$ cat src/rtl/weight_mem_pkg.sv
// weight_mem_pkg: shared widths, weight addresses, reset contents and write-FSM state type
package weight_mem_pkg;
  localparam int ADDR_W_DEF = 4;
  localparam int DW_DEF = 8;
  localparam int W12_ADDR = 0;
  localparam int W34_ADDR = 1;
  localparam logic [7:0] W12_RST = 8'h11;
  localparam logic [7:0] W34_RST = 8'h1F;
  typedef enum logic [1:0] {
    S_IDLE   = 2'd0,
    S_COMMIT = 2'd1,
    S_ACK    = 2'd2
  } wr_state_e;
  function automatic logic [7:0] rst_word(input int a);
    return a == W12_ADDR ? W12_RST : a == W34_ADDR ? W34_RST : 8'h00;
  endfunction
endpackage

$ cat src/rtl/weight_regfile.sv
// weight_regfile: weight storage with reset contents; rdata sees a same-cycle write (clk, rst, we/waddr/wdata write port, raddr/rdata read port)
module weight_regfile
  import weight_mem_pkg::*;
#(
  parameter int ADDR_W = ADDR_W_DEF,
  parameter int DW = DW_DEF,
  parameter int DEPTH = 2 ** ADDR_W
) (
  input  logic              clk,
  input  logic              rst,
  input  logic              we,
  input  logic [ADDR_W-1:0] waddr,
  input  logic [DW-1:0]     wdata,
  input  logic [ADDR_W-1:0] raddr,
  output logic [DW-1:0]     rdata
);
  logic [DW-1:0] mem_q [DEPTH];
  logic [DW-1:0] mem_d [DEPTH];
  always_comb begin
    mem_d = mem_q;
    if (we) mem_d[waddr] = wdata;
  end
  assign rdata = mem_d[raddr];
  always_ff @(posedge clk or posedge rst) begin
    if (rst) for (int i = 0; i < DEPTH; i++) mem_q[i] <= DW'(rst_word(i));
    else mem_q <= mem_d;
  end
endmodule

$ cat src/rtl/weight_mem_responder.sv
// weight_mem_responder: 1-cycle read port (w_req/w_addr -> w_valid/w_data) and 3-state write port (wb_req/wb_addr/wb_wdata -> wb_ack) with saturating wr_count
module weight_mem_responder
  import weight_mem_pkg::*;
#(
  parameter int ADDR_W = ADDR_W_DEF,
  parameter int DW = DW_DEF,
  parameter int DEPTH = 2 ** ADDR_W
) (
  input  logic              clk,
  input  logic              rst,
  input  logic              w_req,
  input  logic [ADDR_W-1:0] w_addr,
  output logic              w_valid,
  output logic [DW-1:0]     w_data,
  input  logic              wb_req,
  input  logic [ADDR_W-1:0] wb_addr,
  input  logic [DW-1:0]     wb_wdata,
  output logic              wb_ack,
  output logic [7:0]        wr_count
);
  wr_state_e         state_q, state_d;
  logic [ADDR_W-1:0] addr_q, addr_d;
  logic [DW-1:0]     data_q, data_d;
  logic [7:0]        wr_count_q, wr_count_d;
  logic              wb_ack_q, wb_ack_d;
  logic              w_valid_q, w_valid_d;
  logic [DW-1:0]     w_data_q, w_data_d;
  logic [DW-1:0]     rd_data;
  logic              we;
  weight_regfile #(.ADDR_W(ADDR_W), .DW(DW), .DEPTH(DEPTH)) u_regfile (
    .clk   (clk),
    .rst   (rst),
    .we    (we),
    .waddr (addr_q),
    .wdata (data_q),
    .raddr (w_addr),
    .rdata (rd_data)
  );
  assign we = state_q == S_COMMIT;
  always_comb begin
    state_d = state_q;
    addr_d = addr_q;
    data_d = data_q;
    case (state_q)
      S_IDLE: if (wb_req) begin
        state_d = S_COMMIT;
        addr_d = wb_addr;
        data_d = wb_wdata;
      end
      S_COMMIT: state_d = S_ACK;
      default: state_d = S_IDLE;
    endcase
    wr_count_d = we && wr_count_q != 8'hFF ? wr_count_q + 8'd1 : wr_count_q;
    wb_ack_d = we;
    w_valid_d = w_req;
    w_data_d = w_req ? rd_data : '0;
  end
  always_ff @(posedge clk or posedge rst) begin
    if (rst) begin
      state_q <= S_IDLE;
      addr_q <= '0;
      data_q <= '0;
      wr_count_q <= '0;
      wb_ack_q <= 1'b0;
      w_valid_q <= 1'b0;
      w_data_q <= '0;
    end else begin
      state_q <= state_d;
      addr_q <= addr_d;
      data_q <= data_d;
      wr_count_q <= wr_count_d;
      wb_ack_q <= wb_ack_d;
      w_valid_q <= w_valid_d;
      w_data_q <= w_data_d;
    end
  end
  assign w_valid = w_valid_q;
  assign w_data = w_data_q;
  assign wb_ack = wb_ack_q;
  assign wr_count = wr_count_q;
endmodule
$ cat config.mk
export PLATFORM = asap7
export DESIGN_NAME = weight_mem_responder
export DESIGN_NICKNAME = d
export VERILOG_FILES = /design/src/rtl/weight_mem_pkg.sv /design/src/rtl/weight_regfile.sv /design/src/rtl/weight_mem_responder.sv
export SDC_FILE = /design/constraint.sdc
export NUM_CORES = 1
export LEC_CHECK = 0
export ABC_AREA = 1
export BUFFER_PORTS_ARGS = -buffer_cell BUFx2_ASAP7_75t_R
export CAP_MARGIN = 15
export CORE_ASPECT_RATIO = 0.75
export CORE_MARGIN = 1
export CORE_UTILIZATION = 44
export CORNER = BC
export CTS_BUF_LIST = BUFx16f_ASAP7_75t_R
export CTS_CLUSTER_DIAMETER = 10
export DETAILED_ROUTE_END_ITERATION = 12
export PLACE_DENSITY = 0.71
export SYNTH_ARGS = -nofsm -noshare
export SYNTH_HDL_FRONTEND = slang
export SYNTH_SLANG_ARGS = --single-unit
$ cat constraint.sdc
# times in ps, capacitances in fF
create_clock -name clk -period 910 [get_ports clk]
set_clock_uncertainty 15 [all_clocks]
set_input_delay 45.5 -clock clk [delete_from_list [all_inputs] [get_ports clk]]
set_output_delay 45.5 -clock clk [all_outputs]
set_load 1 [all_outputs]
==> results of run 1 <==
## synthesized netlist by cell type
| master | count | area share |
|---|---|---|
| BUFx4f | 3 | 0.0021 |
| NOR2x1 | 21 | 0.011 |
| OR5x1 | 1 | 0.00071 |
| OAI21x1 | 211 | 0.15 |
| BUFx2 | 24 | 0.011 |
| BUFx4 | 2 | 0.0012 |
| INVx1 | 161 | 0.043 |
| XOR2x2 | 6 | 0.0058 |
| OA21x2 | 2 | 0.0012 |
| TIEHIx1 | 1 | 0.00026 |
| AND2x2 | 1 | 0.00053 |
| NAND2x2 | 5 | 0.0044 |
| INVx3 | 2 | 0.00088 |
| INVx4 | 1 | 0.00053 |
| AOI21x1 | 168 | 0.12 |
| NAND2x1 | 135 | 0.071 |
| BUFx5 | 2 | 0.0014 |
| BUFx3 | 33 | 0.017 |
| AO21x1 | 15 | 0.0079 |
| AND2x4 | 1 | 0.00088 |
| NAND3x1 | 98 | 0.095 |
| DFFASRHQNx1 | 160 | 0.37 |
| BUFx12f | 5 | 0.0079 |
| INVx2 | 8 | 0.0028 |
| NAND3x2 | 30 | 0.053 |
| BUFx6f | 20 | 0.018 |
| AND3x1 | 2 | 0.0011 |
| NOR2x2 | 8 | 0.0071 |
## state kept, by name (all words and copies together) (netlist names)
register         flops
wb_ack               1
wr_count             8
data_q               8
w_data               8
state_q              2
u_regfile.mem_q    128
w_valid              1
addr_q               4
## per-stage QoR
| stage | setup slack (ps) | instances | power, mW | util | hold WS, ps |
|---|---|---|---|---|---|
| floorplan | 427 | 1285 | 0.835 | - | 20.5 |
| CTS | 498 | 1408 | 1.14 | 0.482 | 4.28 |
| detailed placement | 505 | 1362 | 0.853 | 0.462 | 24.7 |
| global route | 479 | 1408 | 1.18 | 0.482 | 4.77 |
| finish | 483 | 1408 | 1.14 | 0.482 | 2.09 |
| global placement | 506 | 1362 | 0.848 | 0.462 | 25.6 |
## cells in the final DEF (no fill, tap or decap), drive strengths merged
cell type / n
BUF: 75
NOR2: 29
NAND2: 140
AO21: 15
OA21: 2
OAI21: 211
AOI21: 168
TIEHI: 160
INV: 187
DFFASRHQN: 160
NAND3: 128
XOR2: 6
AND2: 2
AND3: 2
OR5: 1
## path summary, 6_finish.rpt
kind | from | endpoint | slack (ps) | cells past startpoint
max in group asynchronous | rst | u_regfile.mem_q[113]$_DFF_PP1_ | 667 | 3
worst min register to register | wr_count[7]$_DFFE_PP0P_ | wr_count[7]$_DFFE_PP0P_ | 25 | 1
worst max-delay path | addr_q[2]$_DFFE_PP0P_ | w_data[0]$_DFF_PP0_ | 483 | 8
worst max register to register | addr_q[2]$_DFFE_PP0P_ | w_data[0]$_DFF_PP0_ | 483 | 8
worst min-delay path | rst | u_regfile.mem_q[100]$_DFF_PP0_ | 2 | 2
min in group clk | w_req | w_valid$_DFF_PP0_ | 6 | 3
## final cells by class
type	count	area [um2]
inverters	172	7.79
clock inverters	15	0.816
multi-input cells	704	87.2
fillers	1800	190
repair buffers	58	4.39
well taps	122	3.56
tie cells	160	7.00
clock buffers	17	5.45
flip-flops and latches	160	60.7
## timing repair
item                                    CTS  global route
endpoints found under the setup margin    0             0
hold endpoints to repair                 13             0
hold buffers                             14             0
## critical path, delay by kind of cell (launching register included)
kind | cells | cell delay [ps]
buf+inv | 1 | 109
compound gates | 6 | 104
simple gates | 1 | 88
flops | 1 | 64
## cell families (layout without fill, tap and decap cells)
group,Yosys count,count (layout),share of synthesized area
XOR/XNOR,6,6,0.00582
flip-flops,160,160,0.367
buffers and inverters,261,262,0.105
AO/OA/AOI/OAI,396,396,0.277
other,1,160,0.000265
AND/OR/NAND/NOR,302,302,0.245
## power breakdown
group          internal [mW]  switching, mW
Combinational          0.140          0.346
Sequential             0.332         0.0339
Clock                  0.175          0.117
Total                  0.647          0.496
## per-layer routing
| layer | up-vias | wire, um | global-route usage |
|---|---|---|---|
| M7 | - | 0 | 0 |
| M6 | 0 | 0 | 0 |
| M5 | 0 | 44 | 0.0133 |
| M4 | 46 | 300 | 0.0231 |
| M3 | 583 | 1700 | 0.186 |
| M2 | 6127 | 1310 | 0.225 |
| M1 | 3766 | - | - |
==> impl_metrics.toml, run 1 <==
[sta]
grt_setup_unrepaired = "false"
tightest_slew_ps = 371
setup_tns_ps = 0
drv_slew = 50
period_minus_slack_ps = 427
fin_crit_sh = 0.470
relSlewSlack = -0.159
hold_viol = 0
clock.fmax_mhz = 2340
report.final.setup_viol = 0

[power]
ir_drop_mv = 3.22
pwr_density_cell_mw_per_mm2 = 6470
p_leak_nw = 81.2

[synth]
syn-instance-count = 1126
avgSynthCellArea_um2 = 0.147
yosysWarnings = 1
yosysSeqAreaShare = 0.367
ys_ff_latch = 160
yosysUniqueCellTypes = 28
synth_area_um2 = 165

[placed_design]
place_congestion = 0.535
place_area_um2 = 170
port_buffers = 37
post-dp-hpwl_mm = 1.94

[hold_path]
hp-class = "input port to asynchronous set/reset pin"

[clock_tree]
path_clk_slew_ps = 9
clock_latency_ps = 49
cts_tree = "built"
cts_buffers = 17
clockRootBuffer = "BUFx16f"
htreeDepth = 4
cts_resized = 0
cts_setup_buffers = 0
cts_buffer_depth = 2
cts.sinks = 160

[drt]
viasPerCell = 7.47
drtAntennaViolNets = 0
drtIter0Drc = 204
drt-total-wl_mm = 3.36
vias = 10500
drc = 0
wire_per_inst_um = 2.39
firstDrtPassIters = 5

[setup_path]
timing.critical_path.slowest_cell_delay_ps = 109
cp_data_required_time_ps = 933
path_max_fanout = 33
cp-start-kind = "flip-flop"
arrival_ps = 451
cp-end-kind = "flip-flop"
critPathSlowestCell = "INVx2"
crit_type = "flip-flop to flip-flop"
crit_chain = "NOR2x2 -> INVx2 -> OAI21x1 -> AOI21x1 -> OAI21x1 -> AOI21x1 -> OAI21x1 -> AOI21x1"

[outcome]
status = "complete, but fails checks"
violations = "slew limit"

[global_routing]
grt_start_max_net_pins = 112
grt_pass1_vias = 9382
grt_pass1_wl_mm = 5.19
track_usage = 0.0916
overflow = 0

[finish]
final_area_um2 = 177
nets = 1293
syn2layout_area_growth_pct = 6.99
drive_gt1_frac = 0.116
n_antenna_cell = 0

[floorplan]
die_x_um = 24.4
rows = 61
ios = 38
dieArea_um2 = 458
die_height_um = 18.8
core_um2 = 367
start_util = 0.450

[job]
maxCapViolations = 0
No activity file was read; power rests on OpenSTA's default activity.
==> run 2: changes to the inputs <==
--- a/config.mk
+++ b/config.mk
@@ -5,7 +5,7 @@
 export SDC_FILE = /design/constraint.sdc
 export NUM_CORES = 1
 export LEC_CHECK = 0
-export ABC_AREA = 1
+export ABC_AREA = 0
 export BUFFER_PORTS_ARGS = -buffer_cell BUFx2_ASAP7_75t_R
 export CAP_MARGIN = 15
 export CORE_ASPECT_RATIO = 0.75
==> constraint.sdc (replaced) <==
# times in ps, capacitances in fF
create_clock -name clk -period 450 [get_ports clk]
set_clock_uncertainty 15 [all_clocks]
set_input_delay 22.5 -clock clk [delete_from_list [all_inputs] [get_ports clk]]
set_output_delay 22.5 -clock clk [all_outputs]
set_load 1 [all_outputs]
==> impl_metrics.toml, run 2 <==
[outcome]
status = "complete, no violations"

[placed_design]
post-dp-hpwl_mm = 2.25
place_congestion = 0.599
port_buffers = 37
place_ws_ps = 112

[floorplan]
die_height_um = 17.0
core_um2 = 296
die_x_um = 22.0
rows = 55
dieArea_um2 = 373
start_util = 0.445
ios = 38

[synth]
synthXorXnorAreaFrac = 0.00487
synth-simple-area-share = 0.220
synthFlopType = "DFFASRHQNx1"
yosysSeqAreaShare = 0.461
synth_comb_area_leader = "compound AO/OA/AOI/OAI gates"
synth_fa_ha_area_frac = 0
synth_area_um2 = 132
async_flop_share = 1.00
synth-compound-area-share = 0.249
synth_most_common_cell = "DFFASRHQNx1"
yosysUniqueCellTypes = 43
synth.area.top_cells = "DFFASRHQNx1 (46%), AOI21x1 (5.6%), OA21x2 (5.3%), AND2x2 (3.8%), AND3x1 (3.5%)"
yosys-top-cells-count = "DFFASRHQNx1 (160), OA21x2 (69), AOI21x1 (63), AND2x2 (57), AND3x1 (52)"
yosysWarnings = 1
synth_top_area_frac = 0.461
avgSynthCellArea_um2 = 0.151
ys_ff_latch = 160
synth_area_leader_cell = "DFFASRHQNx1"
syn-instance-count = 874

[clock_tree]
cts_buffer_depth = 2
hold_buffers = 32
cts_buffers = 17
htreeDepth = 4
cts.sinks = 160
path_clk_slew_ps = 10
clock_latency_ps = 53
cts_setup_buffers = 0
cts_tree = "built"
clockRootBuffer = "BUFx16f"
cts_resized = 0

[sta]
drv_slew = 0
relSlewSlack = 0.441
holdWs_ps = 1.91
setup_tns_ps = 0
tightest_slew_ps = 179
grt_setup_unrepaired = "false"
final.setup.worst_slack_ps = 97.8
period_minus_slack_ps = 352
hold_viol = 0
report.final.setup_viol = 0
clock.fmax_mhz = 2840
fin_crit_sh = 0.783

[setup_path]
cp_data_required_time_ps = 469
arrival_ps = 371
path_max_fanout = 27
cp-end-kind = "flip-flop"
cp-start-kind = "flip-flop"
r2r-start = "state_q[0]$_DFFE_PP0P_"
crit_type = "flip-flop to flip-flop"
startpoint = "state_q[0]$_DFFE_PP0P_"

[global_routing]
track_usage = 0.109
overflow = 0
grt_start_max_net_pins = 54
grt_pass1_vias = 8327
grt_pass1_wl_mm = 4.94

[finish]
largest_register_ffs = 128
syn2layout_area_growth_pct = 12.6
drive_gt1_frac = 0.306
nets = 1079
num-fill-cells = 1483
largest-register = "u_regfile.mem_q"
final_cell_mix = "DFFASRHQNx1 (160), TIEHIx1 (160), BUFx2 (70)"
n_antenna_cell = 0

[drt]
drt-total-wl_mm = 3.33
drt-m2-wl_mm = 1.23
wire_per_inst_um = 2.82
viasPerCell = 8.28
wl_m3_mm = 1.55
vias = 9784
drc = 0
route.m4.wl_um = 490
highest_layer = "M7"
drtIter0Drc = 285
drtAntennaViolNets = 0
firstDrtPassIters = 4

[power]
p_leak_nw = 68.8
power_mw = 2.46
ir_drop_mv = 4.94
pwr_density_cell_mw_per_mm2 = 16600

[job]
maxCapViolations = 0

[hold_path]
hp-class = "input port to flip-flop"
min_from = "w_addr[2]"
[run 2: per-layer routing]
layer	track usage	vias to the layer above
M1	-	3304
M2	0.280	5532
M3	0.202	871
M4	0.0356	71
M5	0.0185	4
M6	0	2
M7	0	-
[run 2: worst paths after layout]
path	slack, ps	end	cells past startpoint
hold reg to reg	22	u_regfile.mem_q[123]$_DFF_PP0_	1
min in group asynchronous	9	w_valid$_DFF_PP0_	5
setup reg to reg	98	w_data[6]$_DFF_PP0_	7
max in group asynchronous	289	wr_count[1]$_DFFE_PP0P_	6
hold / removal	2	w_data[2]$_DFF_PP0_	3
setup / recovery	98	w_data[6]$_DFF_PP0_	7
[run 2: logic make-up (layout without fill, tap and decap cells)]
group | after synthesis | count (layout)
AND/OR/NAND/NOR | 311 | 311
AO/OA/AOI/OAI | 271 | 271
other | 1 | 160
flip-flops | 160 | 160
XOR/XNOR | 4 | 4
buffers and inverters | 127 | 166
[run 2: area by class of cell]
class	count	area, um2	share of cell area
Multi-Input combinational cell	586	62.4	0.421
Timing Repair Buffer	81	6.12	0.0413
Sequential cell	160	60.7	0.409
Tap cell	110	3.21	0.0216
Inverter	53	2.41	0.0162
Clock inverter	15	0.977	0.00659
Clock buffer	17	5.45	0.0368
Tie cell	160	7.00	0.0472
[run 2: per-stage QoR]
stage | util | cells | cell area, um2
after CTS | 0.501 | 1181 | 148
final | 0.501 | 1182 | 148
after global routing | 0.501 | 1182 | 148
after global placement | 0.471 | 1117 | 139
after floorplan | - | 1033 | 139
after detailed placement | 0.471 | 1117 | 139
[run 2: critical path: stages, from the launching register on]
cell	delay, ps
DFFASRHQNx1	70
NOR2x2	46
AND3x1	64
NAND2x1	44
AO21x1	27
AO221x1	24
OAI21x1	10
AND4x1	22
[run 2: power by group]
part	total [mW]	leakage [nW]	switching, mW	internal (mW)
sequential	1.04	18.6	0.170	0.875
clock	0.602	6.15	0.244	0.358
combinational	0.814	44.1	0.423	0.391
==> run 3: changes to the inputs <==
--- a/config.mk
+++ b/config.mk
@@ -5,7 +5,7 @@
 export SDC_FILE = /design/constraint.sdc
 export NUM_CORES = 1
 export LEC_CHECK = 0
-export ABC_AREA = 0
+export ABC_AREA = 1
 export BUFFER_PORTS_ARGS = -buffer_cell BUFx2_ASAP7_75t_R
 export CAP_MARGIN = 15
 export CORE_ASPECT_RATIO = 0.75
==> constraint.sdc (replaced) <==
# times in ps, capacitances in fF
create_clock -name clk -period 350 [get_ports clk]
set_clock_uncertainty 15 [all_clocks]
set_input_delay 17.5 -clock clk [delete_from_list [all_inputs] [get_ports clk]]
set_output_delay 17.5 -clock clk [all_outputs]
set_load 1 [all_outputs]
==> impl_metrics.toml, run 3 (synthesis results as in run 1) <==
[floorplan]
rows = 61
start_util = 0.450
ios = 38
core_um2 = 367
die_x_um = 24.4
die_height_um = 18.8
dieArea_um2 = 458

[hold_path]
hold_depth = 5
hp-class = "input port to flip-flop"

[drt]
drt-total-wl_mm = 3.43
firstDrtPassIters = 4
wl_m3_mm = 1.70
drc = 0
drtIter0Drc = 158
route.m4.wl_um = 316
drtAntennaViolNets = 0
wire_per_inst_um = 2.30
highest_layer = "M5"
vias = 10900
drt-m2-wl_mm = 1.36
viasPerCell = 7.32

[clock_tree]
cts_setup_buffers = 0
cts.sinks = 160
cts_buffer_depth = 2
clock_latency_ps = 50
cts_tree = "built"
cts_buffers = 17
clockRootBuffer = "BUFx16f"
path_clk_slew_ps = 11
htreeDepth = 4

[setup_path]
cp-end-kind = "flip-flop"
arrival_ps = 314
r2r-start = "addr_q[3]$_DFFE_PP0P_"
rrSetupSlack_ps = 58
startpoint = "addr_q[3]$_DFFE_PP0P_"
path_max_fanout = 32
cp-start-kind = "flip-flop"
cp_data_required_time_ps = 373
r2r_cells = 9
endpoint = "w_data[2]$_DFF_PP0_"
reg2reg_to = "w_data[2]$_DFF_PP0_"
crit_type = "flip-flop to flip-flop"

[power]
p_leak_nw = 88.8
ir_drop_mv = 6.67
power_mw = 3.10
pwr_density_cell_mw_per_mm2 = 16700

[sta]
final.setup.worst_slack_ps = 58.4
drv_slew = 0
setup_tns_ps = 0
fin_crit_sh = 0.833
period_minus_slack_ps = 292
relSlewSlack = 0.497
clock.fmax_mhz = 3430
report.final.setup_viol = 0
grt_setup_unrepaired = "false"
holdWs_ps = 2.49
tightest_slew_ps = 161
hold_viol = 0

[finish]
largest-register = "u_regfile.mem_q"
drive_gt1_frac = 0.173
utilization = 0.504
largest_register_ffs = 128
final_cell_mix = "OAI21x1 (211), AOI21x1 (168), DFFASRHQNx1 (160), TIEHIx1 (160), INVx1 (159)"
num-fill-cells = 1864
nets = 1374
multi_input_area_um2 = 87.2
seq_area_um2 = 60.7
syn2layout_area_growth_pct = 11.9
n_antenna_cell = 0
stdcell_count = 1489
final_area_um2 = 185
final_common_cell = "OAI21x1"

[placed_design]
place_congestion = 0.555
port_buffers = 37
place_ws_ps = 70.2
place_inst = 1398
post-dp-hpwl_mm = 2.19
place_area_um2 = 174

[job]
maxCapViolations = 0

[global_routing]
grt_pass1_vias = 10000
track_usage = 0.0957
grt_start_max_net_pins = 65
overflow = 0
grt_pass1_wl_mm = 5.43

[outcome]
status = "complete, no violations"
==> run 3: cell types whose count changed in the layout (fill, tap and decap cells not counted), sizes merged, moves of 58 or more <==
cell   delta
NAND3   +128
OA21     -67
OAI21   +178
NAND2    +93
AOI21   +105
BUF      +58
AND2     -58
INV     +118
==> run 3: final cells by class <==
| class | count | share of cell area |
|---|---|---|
| tie | 160 | 0.0378 |
| inverter | 172 | 0.0421 |
| clock buffer | 17 | 0.0295 |
| multi-input combinational | 704 | 0.471 |
| sequential | 160 | 0.328 |
| tap | 122 | 0.0192 |
| clock inverter | 15 | 0.00819 |
| timing repair buffer | 139 | 0.0641 |
==> run 3: repair_timing <==
action                                 CTS  global route
hold buffers                            59             0
endpoints found under the hold margin   58             0
resized for setup                        0             0
==> run 3: where the power goes <==
part	internal [mW]	switching, mW
Clock	0.468	0.338
Sequential	0.862	0.0876
Combinational	0.418	0.922
==> run 3: worst min-delay path by stage <==
stage | end | slack, ps | start
after floorplan | w_valid$_DFF_PP0_ | -7 | w_req
after global placement | w_valid$_DFF_PP0_ | 5 | w_req
after detailed placement | w_valid$_DFF_PP0_ | 5 | w_req
after CTS | addr_q[2]$_DFFE_PP0P_ | 0.05 | wb_addr[2]
after global routing | addr_q[2]$_DFFE_PP0P_ | 0.9 | wb_addr[2]
final | data_q[3]$_DFFE_PP0P_ | 2 | wb_wdata[3]
==> run 3: metal layers <==
metal | global-route usage | up-vias
M6 | 0 | 0
M5 | 0.0174 | 0
M1 | - | 3924
M2 | 0.237 | 6298
M3 | 0.192 | 621
M7 | 0 | -
M4 | 0.0219 | 62
==> run 3: critical path, stage by stage, from the launching register on <==
cell         delay, ps
DFFASRHQNx1         65
INVx2               15
NOR2x2              10
BUFx3               57
NAND3x1             44
AOI21x1             12
OAI21x1             15
AOI21x1             11
OAI21x1             13
AOI21x1              8
